**src/rtl/fpu_ss_pkg.sv**
```systemverilog
// Shared types and constants for the FPU subsystem integer-writeback path.
package fpu_ss_pkg;

  localparam int unsigned FPU_SS_RD_W   = 5;
  localparam int unsigned FPU_SS_ID_W   = 4;
  localparam int unsigned FPU_SS_DATA_W = 32;

  typedef struct packed {
    logic [FPU_SS_ID_W-1:0]   id;
    logic [FPU_SS_RD_W-1:0]   rd;
    logic [FPU_SS_DATA_W-1:0] data;
  } int_wb_t;

endpackage

```
**src/rtl/fpu_ss_wb_fifo.sv**
```systemverilog
// Generic synchronous FIFO with a typed entry and first-word-fall-through head.
// A push while full is accepted only when a pop frees a slot in the same cycle.
module fpu_ss_wb_fifo #(
  parameter type         T     = logic [7:0],
  parameter int unsigned DEPTH = 2
) (
  input  logic                     clk_i,
  input  logic                     rst_ni,
  input  logic                     push_i,
  input  T                         data_i,
  input  logic                     pop_i,
  output T                         data_o,
  output logic [$clog2(DEPTH):0]   count_o,
  output logic                     full_o,
  output logic                     empty_o
);

  localparam int unsigned PTR_W = $clog2(DEPTH);

  T                   r_mem [DEPTH];
  logic [PTR_W-1:0]   r_wptr;
  logic [PTR_W-1:0]   r_rptr;
  logic [PTR_W:0]     r_count;
  logic               w_push;
  logic               w_pop;

  assign empty_o = (r_count == '0);
  assign full_o  = (r_count == (PTR_W+1)'(DEPTH));
  assign count_o = r_count;
  assign data_o  = r_mem[r_rptr];

  assign w_pop  = pop_i && !empty_o;
  assign w_push = push_i && (!full_o || w_pop);

  always_ff @(posedge clk_i or negedge rst_ni) begin
    if (!rst_ni) begin
      r_wptr  <= '0;
      r_rptr  <= '0;
      r_count <= '0;
    end else begin
      if (w_push) r_wptr <= r_wptr + PTR_W'(1);
      if (w_pop)  r_rptr <= r_rptr + PTR_W'(1);
      case ({w_push, w_pop})
        2'b10:   r_count <= r_count + (PTR_W+1)'(1);
        2'b01:   r_count <= r_count - (PTR_W+1)'(1);
        default: r_count <= r_count;
      endcase
    end
  end

  always_ff @(posedge clk_i) begin
    if (w_push) r_mem[r_wptr] <= data_i;
  end

endmodule

```
**src/rtl/fpu_ss_int_wb.sv**
```systemverilog
// Integer-writeback transmitter: buffers CSR results, round-robins them against
// the FPU integer-result port and drives one registered result channel to the core.
module fpu_ss_int_wb
  import fpu_ss_pkg::*;
#(
  parameter int unsigned CSR_FIFO_DEPTH = 2,
  parameter int unsigned ID_WIDTH       = 4,
  parameter int unsigned DATA_WIDTH     = 32
) (
  input  logic                   clk_i,
  input  logic                   rst_ni,
  input  logic                   csr_wb_i,
  input  logic [FPU_SS_RD_W-1:0] csr_wb_addr_i,
  input  logic [ID_WIDTH-1:0]    csr_wb_id_i,
  input  logic [DATA_WIDTH-1:0]  csr_rdata_i,
  output logic                   csr_afull_o,
  input  logic                   fpu_int_valid_i,
  output logic                   fpu_int_ready_o,
  input  logic [FPU_SS_RD_W-1:0] fpu_int_rd_i,
  input  logic [ID_WIDTH-1:0]    fpu_int_id_i,
  input  logic [DATA_WIDTH-1:0]  fpu_int_data_i,
  output logic                   x_result_valid_o,
  input  logic                   x_result_ready_i,
  output logic [ID_WIDTH-1:0]    x_result_id_o,
  output logic [FPU_SS_RD_W-1:0] x_result_rd_o,
  output logic [DATA_WIDTH-1:0]  x_result_data_o,
  output logic                   x_result_we_o,
  output logic                   overflow_o
);

  localparam int unsigned CNT_W = $clog2(CSR_FIFO_DEPTH) + 1;

  int_wb_t    w_csr_in;
  int_wb_t    w_csr_head;
  int_wb_t    w_fpu_in;
  int_wb_t    r_out;
  logic [CNT_W-1:0] w_csr_count;
  logic       w_csr_full;
  logic       w_csr_empty;
  logic       r_valid;
  logic       r_we;
  logic       r_rr;
  logic       r_ovf;
  logic       w_load;
  logic       w_csr_pend;
  logic       w_fpu_pend;
  logic       w_gnt_csr;
  logic       w_gnt_fpu;

  assign w_csr_in = '{id:   FPU_SS_ID_W'(csr_wb_id_i),
                      rd:   csr_wb_addr_i,
                      data: FPU_SS_DATA_W'(csr_rdata_i)};
  assign w_fpu_in = '{id:   FPU_SS_ID_W'(fpu_int_id_i),
                      rd:   fpu_int_rd_i,
                      data: FPU_SS_DATA_W'(fpu_int_data_i)};

  fpu_ss_wb_fifo #(
    .T     (int_wb_t),
    .DEPTH (CSR_FIFO_DEPTH)
  ) i_csr_fifo (
    .clk_i   (clk_i),
    .rst_ni  (rst_ni),
    .push_i  (csr_wb_i),
    .data_i  (w_csr_in),
    .pop_i   (w_gnt_csr),
    .data_o  (w_csr_head),
    .count_o (w_csr_count),
    .full_o  (w_csr_full),
    .empty_o (w_csr_empty)
  );

  // The output stage refills whenever it is empty or being drained this cycle.
  assign w_load     = !r_valid || x_result_ready_i;
  assign w_csr_pend = !w_csr_empty;
  assign w_fpu_pend = fpu_int_valid_i;
  assign w_gnt_csr  = w_load && w_csr_pend && (!w_fpu_pend || !r_rr);
  assign w_gnt_fpu  = w_load && w_fpu_pend && (!w_csr_pend || r_rr);

  assign fpu_int_ready_o = rst_ni && w_gnt_fpu;
  // Threshold one below full leaves room for the pulse of an already-issued CSR op.
  assign csr_afull_o     = (w_csr_count >= CNT_W'(CSR_FIFO_DEPTH - 1));

  always_ff @(posedge clk_i or negedge rst_ni) begin
    if (!rst_ni) begin
      r_valid <= 1'b0;
      r_we    <= 1'b0;
      r_out   <= '0;
      r_rr    <= 1'b0;
      r_ovf   <= 1'b0;
    end else begin
      if (w_load) begin
        if (w_gnt_csr) begin
          r_out   <= w_csr_head;
          r_valid <= 1'b1;
          r_we    <= 1'b1;
        end else if (w_gnt_fpu) begin
          r_out   <= w_fpu_in;
          r_valid <= 1'b1;
          r_we    <= 1'b1;
        end else begin
          r_valid <= 1'b0;
          r_we    <= 1'b0;
        end
        if (w_csr_pend && w_fpu_pend) r_rr <= !r_rr;
      end
      if (csr_wb_i && w_csr_full && !w_gnt_csr) r_ovf <= 1'b1;
    end
  end

  assign x_result_valid_o = r_valid;
  assign x_result_we_o    = r_we;
  assign x_result_id_o    = ID_WIDTH'(r_out.id);
  assign x_result_rd_o    = r_out.rd;
  assign x_result_data_o  = DATA_WIDTH'(r_out.data);
  assign overflow_o       = r_ovf;

endmodule

```
**config.mk**
```make
export PLATFORM = ihp-sg13g2
export DESIGN_NAME = fpu_ss_int_wb
export DESIGN_NICKNAME = d
export VERILOG_FILES = /design/src/rtl/fpu_ss_pkg.sv /design/src/rtl/fpu_ss_wb_fifo.sv /design/src/rtl/fpu_ss_int_wb.sv
export SDC_FILE = /design/constraint.sdc
export NUM_CORES = 1
export LEC_CHECK = 0
export BUFFER_PORTS_ARGS = -buffer_cell sg13g2_buf_2
export CAP_MARGIN = 20
export CORE_MARGIN = 17
export CORE_UTILIZATION = 50
export DETAILED_ROUTE_END_ITERATION = 10
export HOLD_SLACK_MARGIN = 0.03
export PLACE_DENSITY = 0.82
export SYNTH_ARGS = -nofsm -noshare
export SYNTH_HDL_FRONTEND = slang
export SYNTH_SLANG_ARGS = --single-unit
```
**constraint.sdc**
```tcl
create_clock -name clk_i -period 1.2 [get_ports clk_i]
set_clock_uncertainty 0.15 [all_clocks]
set_input_delay 0.06 -clock clk_i [delete_from_list [all_inputs] [get_ports clk_i]]
set_output_delay 0.06 -clock clk_i [all_outputs]
set_load 0.01 [all_outputs]
```
# ---- Yosys cells after proc, flatten, opt, wreduce, memory -nomap -nowiden
# Memories as Yosys holds them, arrays and structs flattened.
# Index checks and enable logic that the tools add are counted.
dict set report word_totals {
  mem_count 1
  ram_bits 82
  in_bits 87
  word_cells 50
  register_bits 48
  output_inout_bits 46
}
# name words word_bits read_ports rd_clocked_by_memory_dff wr line_no
set memory_table {}
lappend memory_table {i_csr_fifo.r_mem 2 41 1 0 1 fpu_ss_wb_fifo.sv:20} ;# T r_mem [DEPTH];
dict set report classes {
  n_eq_ne 3
  n_lt_le_gt_ge 1
  n_addsub 4
  muxes 7
  n_reduce_logical 25
}
# operator n
set op_table {}
lappend op_table {{41-bit two-way mux} 2}
lappend op_table {{1-bit logical AND} 10}
lappend op_table {{1-bit zero test} 6}
lappend op_table {{2-bit equality test, second input constant} 2}
lappend op_table {{1-bit logical OR} 4}
lappend op_table {{1-bit two-way mux} 4}
lappend op_table {{2-bit case mux with 2 select lines} 1}
lappend op_table {{2-bit AND reduction} 2}
lappend op_table {{2-bit nonzero test} 2}
lappend op_table {{1-bit adder, second input constant} 2}
lappend op_table {{2-bit by 1-bit adder with 2-bit output, second input constant} 1}
lappend op_table {{2-bit by 1-bit equality test with 1-bit output, second input constant} 1}
lappend op_table {{2-bit by 1-bit >= comparator with 1-bit output, second input constant} 1}
lappend op_table {{2-bit zero test} 1}
lappend op_table {{2-bit by 1-bit subtractor with 2-bit output, second input constant} 1}

# ---- Longest topological paths before layout
# Gate-level depths: netlist (run 1).
dict set report logic_depth {
  word_depth 9
  depth_mapped 7
  mapped_depth_nobuf 4
}

# ---- Hierarchy
# Synthesis (run 1) repeated with hierarchy kept, for this count alone.
dict set report unflattened {
  hier_cells 509
  hier_area_um2 11608.5
}
# mod area_each_um2 seq_area_each_um2 cells_per_inst n_inst
set by_module_without_submodules {}
lappend by_module_without_submodules {fpu_ss_wb_fifo 7110.6 4213.0 246 1}
lappend by_module_without_submodules {fpu_ss_int_wb 4497.9 2155.5 263 1}

# ---- Worst setup path before layout (run 1)
# Ideal clock, no wire load.
dict set report synth_timing {
  path_kind {register to register}
  start {reg i_csr_fifo.r_count[0], in the netlist i_csr_fifo.count_o[0]}
  end {reg r_out, in the netlist x_result_data_o[0]}
  synth_period_minus_slack_ps 1257
  required_time_ps 928
  path_buffers 3
  path_slack_ps -57
  stages_incl_launch_ff 8
  t_arrival_ps 986
  setup_time_ps 122
  path_cell_list {dfrbpq_1 -> or2_1 -> buf_2 -> and3_1 -> buf_4 -> buf_4 -> mux2_1 -> mux2_1}
}
dict set report synth_via {
  elab_chain_len 6
  word_cells_on_any_way 9
  cone_classes {1 x mux; 8 x reduce/logical}
}
# item line_no
set synth_rtl {}
lappend synth_rtl {{start, declared} fpu_ss_wb_fifo.sv:23} ;# logic [PTR_W:0] r_count;
lappend synth_rtl {{start signal, assigned} fpu_ss_wb_fifo.sv:44} ;# 2'b10: r_count <= r_count + (PTR_W+1)'(1);
lappend synth_rtl {{start signal, assigned} fpu_ss_wb_fifo.sv:45} ;# 2'b01: r_count <= r_count - (PTR_W+1)'(1);
lappend synth_rtl {{start signal, assigned} fpu_ss_wb_fifo.sv:46} ;# default: r_count <= r_count;
lappend synth_rtl {{2-bit zero test *} fpu_ss_wb_fifo.sv:27} ;# assign empty_o = (r_count == '0);
lappend synth_rtl {{1-bit zero test} fpu_ss_int_wb.sv:74} ;# assign w_csr_pend = !w_csr_empty;
lappend synth_rtl {{1-bit logical AND (2 in a row)} fpu_ss_int_wb.sv:76} ;# assign w_gnt_csr = w_load && w_csr_pend && (!w_fpu_pend || !r_rr);
lappend synth_rtl {{2-bit nonzero test (no source line)} -}
lappend synth_rtl {{2-bit AND reduction (no source line)} -}
lappend synth_rtl {{end signal, assigned} fpu_ss_int_wb.sv:93} ;# r_out <= w_csr_head;
lappend synth_rtl {{end signal, assigned} fpu_ss_int_wb.sv:97} ;# r_out <= w_fpu_in;
lappend synth_rtl {{end, declared} fpu_ss_int_wb.sv:36} ;# int_wb_t r_out;
# Mark *: on every way between the ends. The rest lies on a longest branch, timed or not.
# A chain may end at the register's enable or synchronous reset.

# ---- Worst setup path after layout (run 1)
dict set report layout_timing {
  start {reg i_csr_fifo.r_count[0], in the netlist i_csr_fifo.count_o[0]}
  end {mem i_csr_fifo.r_mem[1][39] (netlist bit)}
}
dict set report layout_via {
  elab_chain_len 9
  word_cells_on_any_way 11
  cone_classes {1 x eq/ne; 2 x mux; 8 x reduce/logical}
}
# item line_no
set layout_rtl {}
lappend layout_rtl {{2-bit zero test} fpu_ss_wb_fifo.sv:27}
lappend layout_rtl {{1-bit zero test} {fpu_ss_wb_fifo.sv:32, fpu_ss_int_wb.sv:74}}
lappend layout_rtl {{1-bit logical AND (2 in a row)} fpu_ss_int_wb.sv:76}
lappend layout_rtl {{1-bit logical AND} fpu_ss_wb_fifo.sv:32} ;# assign w_pop = pop_i && !empty_o;
lappend layout_rtl {{1-bit logical OR *} fpu_ss_wb_fifo.sv:33} ;# assign w_push = push_i && (!full_o || w_pop);
lappend layout_rtl {{1-bit logical AND *} fpu_ss_wb_fifo.sv:33}
lappend layout_rtl {{1-bit two-way mux *} fpu_ss_wb_fifo.sv:52} ;# if (w_push) r_mem[r_wptr] <= data_i;
lappend layout_rtl {{1-bit two-way mux (not written as such) *} fpu_ss_wb_fifo.sv:52}
lappend layout_rtl {{end, declared} fpu_ss_wb_fifo.sv:20}
# Marks and branches as above.

==> summary.md, run 1 <==
| Metric | Value |
|---|---|
| Number of global-route vias before repair | `about 4800` |
| Post-DP HPWL | `roughly 15000 µm` |
| Capture instance of the worst register-to-register path | `i_csr_fifo.r_mem[1][39]` |
| Worst r2r src | `i_csr_fifo.count_o[0]` |
| Kind of start point of the critical path | `flip-flop` |
| Remaining Overflow, GRT | `0` |
| Pre-CTS WS | `-59.91 ps` |
| Max-cap viol count | `0` |
| Clock tree from TritonCTS | `done` |
| Total die area | `32890 µm²` |
| Number of well taps | `0` |
| Routed length per instance | `slightly below 30 µm` |
| Standard-cell row count | `38` |
| Number of clock sinks | `130` |
| Via density per instance | `between 5 and 6` |
| Cell taking the most area after synthesis | `dfrbpq_1` |
| IO Count | `~130` |
| Clock slew at the register clock pins of the worst setup and hold paths | `~20 ps` |
| Share of post-route cells with drive strength above 1 | `30.72%` |
| Final setup violation count | `a little over 80` |
| Number of vias in the routed layout | `4348` |
| Count of H-tree levels built during CTS | `5` |
| DRC | `0` |
| Residual antenna-violating net count after detailed routing | `0` |
| Run status | `complete, but fails checks` |
| Clock period minus final worst setup slack | `roughly 1300 ps` |
| Final weighted congestion in routability-driven placement | `between 0.4 and 0.5` |
| CTS buffer count | `49` |
| Hold-critical path depth | `3` |
| Endpoint arrival time on the critical path | `approximately 1400 ps` |
| Top achievable clock speed | `between 0.7 and 0.8 GHz` |
| Die Span Y | `~180 µm` |
| Number of antenna violations at the first check in global routing | `0` |
| Terminating pin of the worst hold path | `i_csr_fifo.r_mem[0][30]` |
| Fraction of the cycle the final worst path needs | `107.8%` |
| Yosys Warn Count | `1` |
| Start point of the worst hold path | `csr_rdata_i[30]` |
| Number of instances in the synthesized netlist | `a little under 400` |
| Tot GR Track Use | `about a tenth` |
| Max-fanout violation count | `1` |
| Core region area | `between 20000 and 25000 µm²` |
| Die X | `181.3 µm` |
| Global-route wire length before repair | `about 35000 µm` |
| Pin count of the biggest net entering global routing | `17` |
| Worst R2R Setup Slack | `-90 ps` |
| Fill cells | `688` |
| Starting DRC count in detailed routing | `around 210` |
| Data required time of the worst path | `between 1000 and 1500 ps` |
| Count of inserted antenna diode cells | `0` |
| WL final | `between 20000 and 25000 µm` |
| Power density over cell area | `around 1300 nW/µm²` |
| Worst-case reg-to-reg path depth | `7` |
| Number of synthesized register bits | `between 100 and 150` |
| Number of nets in the final layout | `approximately 900` |
| Class of the tightest hold or removal check | `input port to flip-flop` |
| Setup WS post-layout | `-93.68 ps` |
| Tightest Pin Transition | `about 230 ps` |
| Worst VDD drop | `between 15 and 20 mV` |
| Number of search-and-repair iterations in the first detailed-routing pass | `4` |
| Buffers added on ports | `between 100 and 150` |
| Hold violation total from the final report | `0` |
| CTS Buffer Depth | `3` |
| Later-pin clock latency in the skew report | `about 370 ps` |
| Sequential element share of the synthesized area | `between 50% and 60%` |
| Unrepaired setup endpoints after global routing | `yes` |
| Critical-path maximum fanout | `7` |
| Element type at the critical path end | `flip-flop` |
| Average footprint of a synthesized cell | `~27 µm²` |
| Leakage power figure | `between 0.4 and 0.5 µW` |
| Headroom to the max-slew limit | `around 91%` |
| Min Hold Slack | `97.93 ps` |
| Initial Util | `roughly half` |
| Root buf cell | `buf_8` |
| Area share of the largest cell type after synthesis | `between 50% and 60%` |
| Count of final max-slew check failures | `0` |
| Setup tns final | `-4264 ps` |
| Layout overhead on the synthesized area | `53.15%` |
| Kind of critical path | `flip-flop to flip-flop` |
| Failing checks | `fanout limit, setup timing` |
| Synth unique cells | `27` |
| Mapped cell area | `between 10000 and 15000 µm²` |
| Leading post-synthesis cells by cell area | `dfrbpq_1 59%, mux2_1 34%, buf_8 2.2%, buf_2 0.67%, buf_4 0.53%` |
-- worst max-delay path by stage --
stage / depth (start not counted) / end / start
floorplan: 6 / i_csr_fifo.r_mem[0][0] / x_result_we_o
CTS: 6 / x_result_data_o[28] / i_csr_fifo.count_o[1]
global placement: 6 / i_csr_fifo.r_mem[1][24] / i_csr_fifo.count_o[0]
detailed placement: 6 / i_csr_fifo.r_mem[1][17] / i_csr_fifo.count_o[0]
finish: 7 / i_csr_fifo.r_mem[1][39] / i_csr_fifo.count_o[0]
global route: 7 / i_csr_fifo.r_mem[1][34] / i_csr_fifo.count_o[0]
-- cells in the mapped netlist --
cell        n
nor2_1      3
buf_4       4
and3_1      2
nand2_1     2
or2_1       1
xnor2_1     2
nand3_1     3
o21ai_1     1
buf_1       5
nand3b_1    2
nand2b_1    1
nand2_2     1
nor3_1      1
inv_1       4
buf_2       8
nor3_2      1
a221oi_1    2
buf_8      10
mux2_2      1
xor2_1      1
dfrbpq_1  130
a21oi_2     2
tiehi       1
nand2b_2    1
a21oi_1     3
a21o_1      1
mux2_1    204
-- worst max-delay path, stage by stage, from the launching register on --
cell,delay (ps)
dfrbpq_2,190
nand2b_1,120
a21oi_2,140
nand3b_1,130
buf_4,130
buf_16,90
buf_16,70
mux2_1,160
-- kinds of logic (layout without fill, tap and decap cells) --
kind of cell / Yosys count / after routing / share of synthesized area (%)
AO/OA/AOI/OAI: 9 / 9 / 0.9861
flip-flops: 130 / 130 / 58.67
XOR/XNOR: 3 / 3 / 0.4011
other: 1 / 82 / 0.06686
buffers and inverters: 31 / 344 / 3.911
AND/OR/NAND/NOR: 18 / 18 / 1.688
multiplexers: 205 / 205 / 34.28
-- final cells by class --
class / instances / area [µm²] / area share (%)
Sequential cell: 130 / 6376 / 38.35
Multi-Input combinational cell: 235 / 4070 / 24.48
Timing Repair Buffer: 288 / 4041 / 24.30
Clock buffer: 50 / 1511 / 9.091
Tie cell: 82 / 595.1 / 3.580
Inverter: 4 / 21.77 / 0.1310
Clock inverter: 2 / 10.89 / 0.06548
-- through the flow --
step | power (µW) | utilization (%) | std cells | cell area (µm²)
detailed placement | 15230 | 62.04 | 640 | 13090
finish | 21730 | 78.80 | 791 | 16630
floorplan | 13400 | - | 478 | 11500
global placement | 15030 | 62.04 | 640 | 13090
global route | 22570 | 78.80 | 791 | 16630
CTS | 21350 | 77.19 | 784 | 16290
-- layout by cell type, fill, tap and decap left out, types with 2 or more instances in the layout --
cell type / synthesis / routed
buf_8: 10 / 55
buf_16: 0 / 30
nand3b_1: 2 / 2
inv_1: 4 / 6
dlygate4sd3_1: 0 / 86
mux2_1: 204 / 204
buf_1: 5 / 23
a221oi_1: 2 / 2
buf_4: 4 / 3
nor2_1: 3 / 2
dfrbpq_2: 0 / 4
a21oi_2: 2 / 4
nand3_1: 3 / 3
xnor2_1: 2 / 2
dfrbpq_1: 130 / 126
tiehi: 1 / 82
nand2_1: 2 / 2
buf_2: 8 / 141
-- power breakdown --
| group | total, µW | internal (µW) | switching (µW) |
|---|---|---|---|
| Combinational | 6500 | 4320 | 2170 |
| Sequential | 9650 | 8860 | 785 |
| Clock | 5580 | 3960 | 1620 |
| Total | 21700 | 17100 | 4580 |
-- state kept, by name (all words and copies together), names as in the netlist --
name,count
x_result_rd_o,5
r_rr,1
x_result_data_o,32
overflow_o,1
i_csr_fifo.r_mem,82
i_csr_fifo.r_wptr,1
i_csr_fifo.count_o,2
x_result_we_o,1
i_csr_fifo.r_rptr,1
x_result_id_o,4
-- what timing repair did --
item                                    CTS  global route
setup buffers                             6             9
endpoints found under the setup margin   79            91
cloned                                    0             0
hold endpoints to repair                139             0
hold buffers                             86             0
resized for setup                        24            23
pin swaps                                 4             5
-- layer usage --
layer,up-vias,GRT usage (%),wire (µm)
Metal5,-,0,0
Metal3,45,13.37,9273
Metal2,2058,25.45,13530
Metal4,0,0.1908,311
Metal1,2245,-,-
No activity file was read; power rests on OpenSTA's default activity.
==> run 2: changes to the inputs <==
--- a/config.mk
+++ b/config.mk
@@ -9,6 +9,7 @@
 export CAP_MARGIN = 20
 export CORE_MARGIN = 17
 export CORE_UTILIZATION = 50
+export CTS_BUF_LIST = sg13g2_buf_16
 export DETAILED_ROUTE_END_ITERATION = 10
 export HOLD_SLACK_MARGIN = 0.03
 export PLACE_DENSITY = 0.82
==> summary.md, run 2 (synthesis results as in run 1) <==
| Metric | Value |
|---|---|
| Source of the critical timing path | `i_csr_fifo.count_o[0]` |
| Class of the tightest hold or removal check | `input port to flip-flop` |
| Clock period minus final worst setup slack | `1296 ps (+2.516 ps)` |
| Register area | `6376 µm² (unchanged)` |
| Tot GR Track Use | `9.863% (+0.48 points)` |
| Routed length on Metal2 | `14600 µm (+7.9%)` |
| Worst VDD drop | `18.48 mV (+12%)` |
| Critical-path maximum fanout | `3 (-4)` |
| CTS Buffer Depth | `3 (unchanged)` |
| Most frequent standard cell in the layout excluding fill and tap cells | `mux2_1` |
| Area of combinational cells with multiple inputs | `4070 µm² (unchanged)` |
| Setup WS post-layout | `-96.20 ps (-2.516 ps)` |
| Delay of the slowest cell on the worst path | `200 ps (about the same)` |
| Number of search-and-repair iterations in the first detailed-routing pass | `4 (unchanged)` |
| Via density per instance | `5.608 (+2.0%)` |
| Standard-cell row count | `38 (unchanged)` |
| WL Metal3 | `9434 µm (+1.7%)` |
| Headroom to the max-slew limit | `91.56% (+0.66 points)` |
| Endpoint arrival time on the critical path | `1310 ps (-70 ps)` |
| Cell family with the largest share of critical-path delay | `simple AND/OR/NAND/NOR gates` |
| Final instance area | `17490 µm² (+5.2%)` |
| Core occupancy in the finished layout | `82.89% (+4.1 points)` |
| CTS buffer count | `49 (unchanged)` |
| Total die area | `32890 µm² (unchanged)` |
| IO Count | `133 (unchanged)` |
| Terminating pin of the worst hold path | `x_result_we_o` |
| Die Span Y | `181.3 µm (unchanged)` |
| CP bufs+invs | `3 (unchanged)` |
| Uppermost layer routed | `Metal4` |
| Clock tree from TritonCTS | `done` |
| Initial Util | `51.45% (unchanged)` |
| Worst r2r src | `i_csr_fifo.count_o[0]` |
| Number of nets in the final layout | `881 (+0.46%)` |
| Residual antenna-violating net count after detailed routing | `0 (unchanged)` |
| Count of final max-slew check failures | `0 (unchanged)` |
| Remaining Overflow, GRT | `0 (unchanged)` |
| Fill cells | `594 (-14%)` |
| Fraction of the cycle the final worst path needs | `108.0% (+0.21 points)` |
| Global-route wire length before repair | `36410 µm (+4.3%)` |
| Buffers added on ports | `132 (unchanged)` |
| Highest-count cells in the layout ignoring fill and taps | `204 x mux2_1, 142 x buf_2, 126 x dfrbpq_1` |
| Max-cap viol count | `0 (unchanged)` |
| Max-fanout violation count | `1 (unchanged)` |
| Starting DRC count in detailed routing | `229 (+7.5%)` |
| Total Power Consumption | `24330 µW (+12%)` |
| Hold-critical path depth | `4 (+1)` |
| Number of well taps | `0 (unchanged)` |
| Element type at the critical path end | `flip-flop` |
| Tightest Pin Transition | `211.7 ps (-16.64 ps)` |
| Number of antenna violations at the first check in global routing | `0 (unchanged)` |
| Share of post-route cells with drive strength above 1 | `31.32% (+0.60 points)` |
| Max reg flops | `82 (unchanged)` |
| WL final | `25050 µm (+8.3%)` |
| Slowest CP cell | `dfrbpq_2` |
| Layout overhead on the synthesized area | `61.09%` |
| Die X | `181.3 µm (unchanged)` |
| Capture instance of the worst register-to-register path | `x_result_data_o[11]` |
| Start point of the worst hold path | `x_result_ready_i` |
| Final setup violation count | `100 (+20%)` |
| Post-place instance area | `13090 µm² (unchanged)` |
| Data required time of the worst path | `1210 ps (-80 ps)` |
| Pin count of the biggest net entering global routing | `17 (unchanged)` |
| Number of cells on the critical path | `7 (unchanged)` |
| DRC | `0 (unchanged)` |
| Non-filler cells, final | `795 (+0.51%)` |
| Failing checks | `fanout limit, setup timing` |
| Leakage power figure | `0.4624 µW (-4.3%)` |
| Routed length per instance | `31.50 µm (+7.8%)` |
| Later-pin clock latency in the skew report | `300 ps (-70 ps)` |
| Run status | `complete, but fails checks` |
| Top achievable clock speed | `0.7715 GHz (-0.19%)` |
| Hold violation total from the final report | `0 (unchanged)` |
| Final weighted congestion in routability-driven placement | `0.4985 (unchanged)` |
| Number of clock sinks | `130 (unchanged)` |
| Number of global-route vias before repair | `4889 (+1.5%)` |
| Count of H-tree levels built during CTS | `5 (unchanged)` |
| Number of cells after detailed placement | `640 (unchanged)` |
| Worst-case reg-to-reg path depth | `7 (unchanged)` |
| Ordered cell list for the critical path | `or2_1, and3_2, buf_8, buf_8, buf_1, mux2_1, mux2_1` |
| Number of vias in the routed layout | `4458 (+2.5%)` |
| Largest register by flop count | `i_csr_fifo.r_mem` |
| Routed wl Metal4 | `1010 µm (+220%)` |
| Setup tns final | `-3102 ps (+1162 ps)` |
| Kind of critical path | `flip-flop to flip-flop` |
| Power density over cell area | `1391 nW/µm² (+6.5%)` |
| Worst R2R Setup Slack | `-100 ps (about the same)` |
| Root buf cell | `buf_16` |
| Clock slew at the register clock pins of the worst setup and hold paths | `20 ps (about the same)` |
| Count of inserted antenna diode cells | `0 (unchanged)` |
| Unrepaired setup endpoints after global routing | `yes` |
| Kind of start point of the critical path | `flip-flop` |
| Core region area | `21100 µm² (unchanged)` |
| Post-DP HPWL | `15130 µm (unchanged)` |
## run 2: repair_timing
| action | 4_1_cts | 5_1_grt |
|---|---|---|
| pin swaps | 3 | 5 |
| endpoints found under the setup margin | 83 | 119 |
| resized for setup | 19 | 36 |
| setup buffers | 6 | 12 |
| endpoints found under the hold margin | 138 | 2 |
| hold buffers | 84 | 1 |
## run 2: worst max path at each step
stage / endpoint / slack (ps)
after floorplan: i_csr_fifo.r_mem[0][0] / -20
after global placement: i_csr_fifo.r_mem[1][24] / -10
after detailed placement: i_csr_fifo.r_mem[1][17] / -60
after CTS: i_csr_fifo.r_mem[1][35] / -20
after global routing: i_csr_fifo.r_mem[0][4] / -180
final: x_result_data_o[11] / -100
## run 2: final cells by class
cell class	instances	area share, %
Sequential cell	130	36.46
Timing Repair Buffer	292	23.94
Multi-Input combinational cell	235	23.27
Clock buffer	49	12.71
Tie cell	82	3.403
Inverter	4	0.1245
Clock inverter	3	0.09338
## run 2: worst register-to-register path: cells and delay by family, from the launching register on
family | cells | stage delay, ps
and+or+nand+nor | 2 | 320
muxes | 2 | 260
DFF | 1 | 200
buffers and inverters | 3 | 240
## run 2: metrics by stage
step | hold WS (ps) | setup slack, ps
CTS | -134.1 | -22.26
global route | 49.37 | -182.3
global placement | 109.0 | -14.39
floorplan | 7.008 | -21.47
detailed placement | 109.4 | -59.91
finish | 45.15 | -96.20
## run 2: per-layer routing
layer	vias up	global-route usage [%]
Metal5	-	0
Metal1	2265	-
Metal4	0	0.7088
Metal3	117	13.80
Metal2	2076	26.59
## run 2: report_power, final
part / internal [µW] / switching [µW] / total (µW)
Combinational: 4470 / 2290 / 6760
Clock: 5910 / 1970 / 7880
Sequential: 8870 / 819 / 9690
Total: 19300 / 5080 / 24300
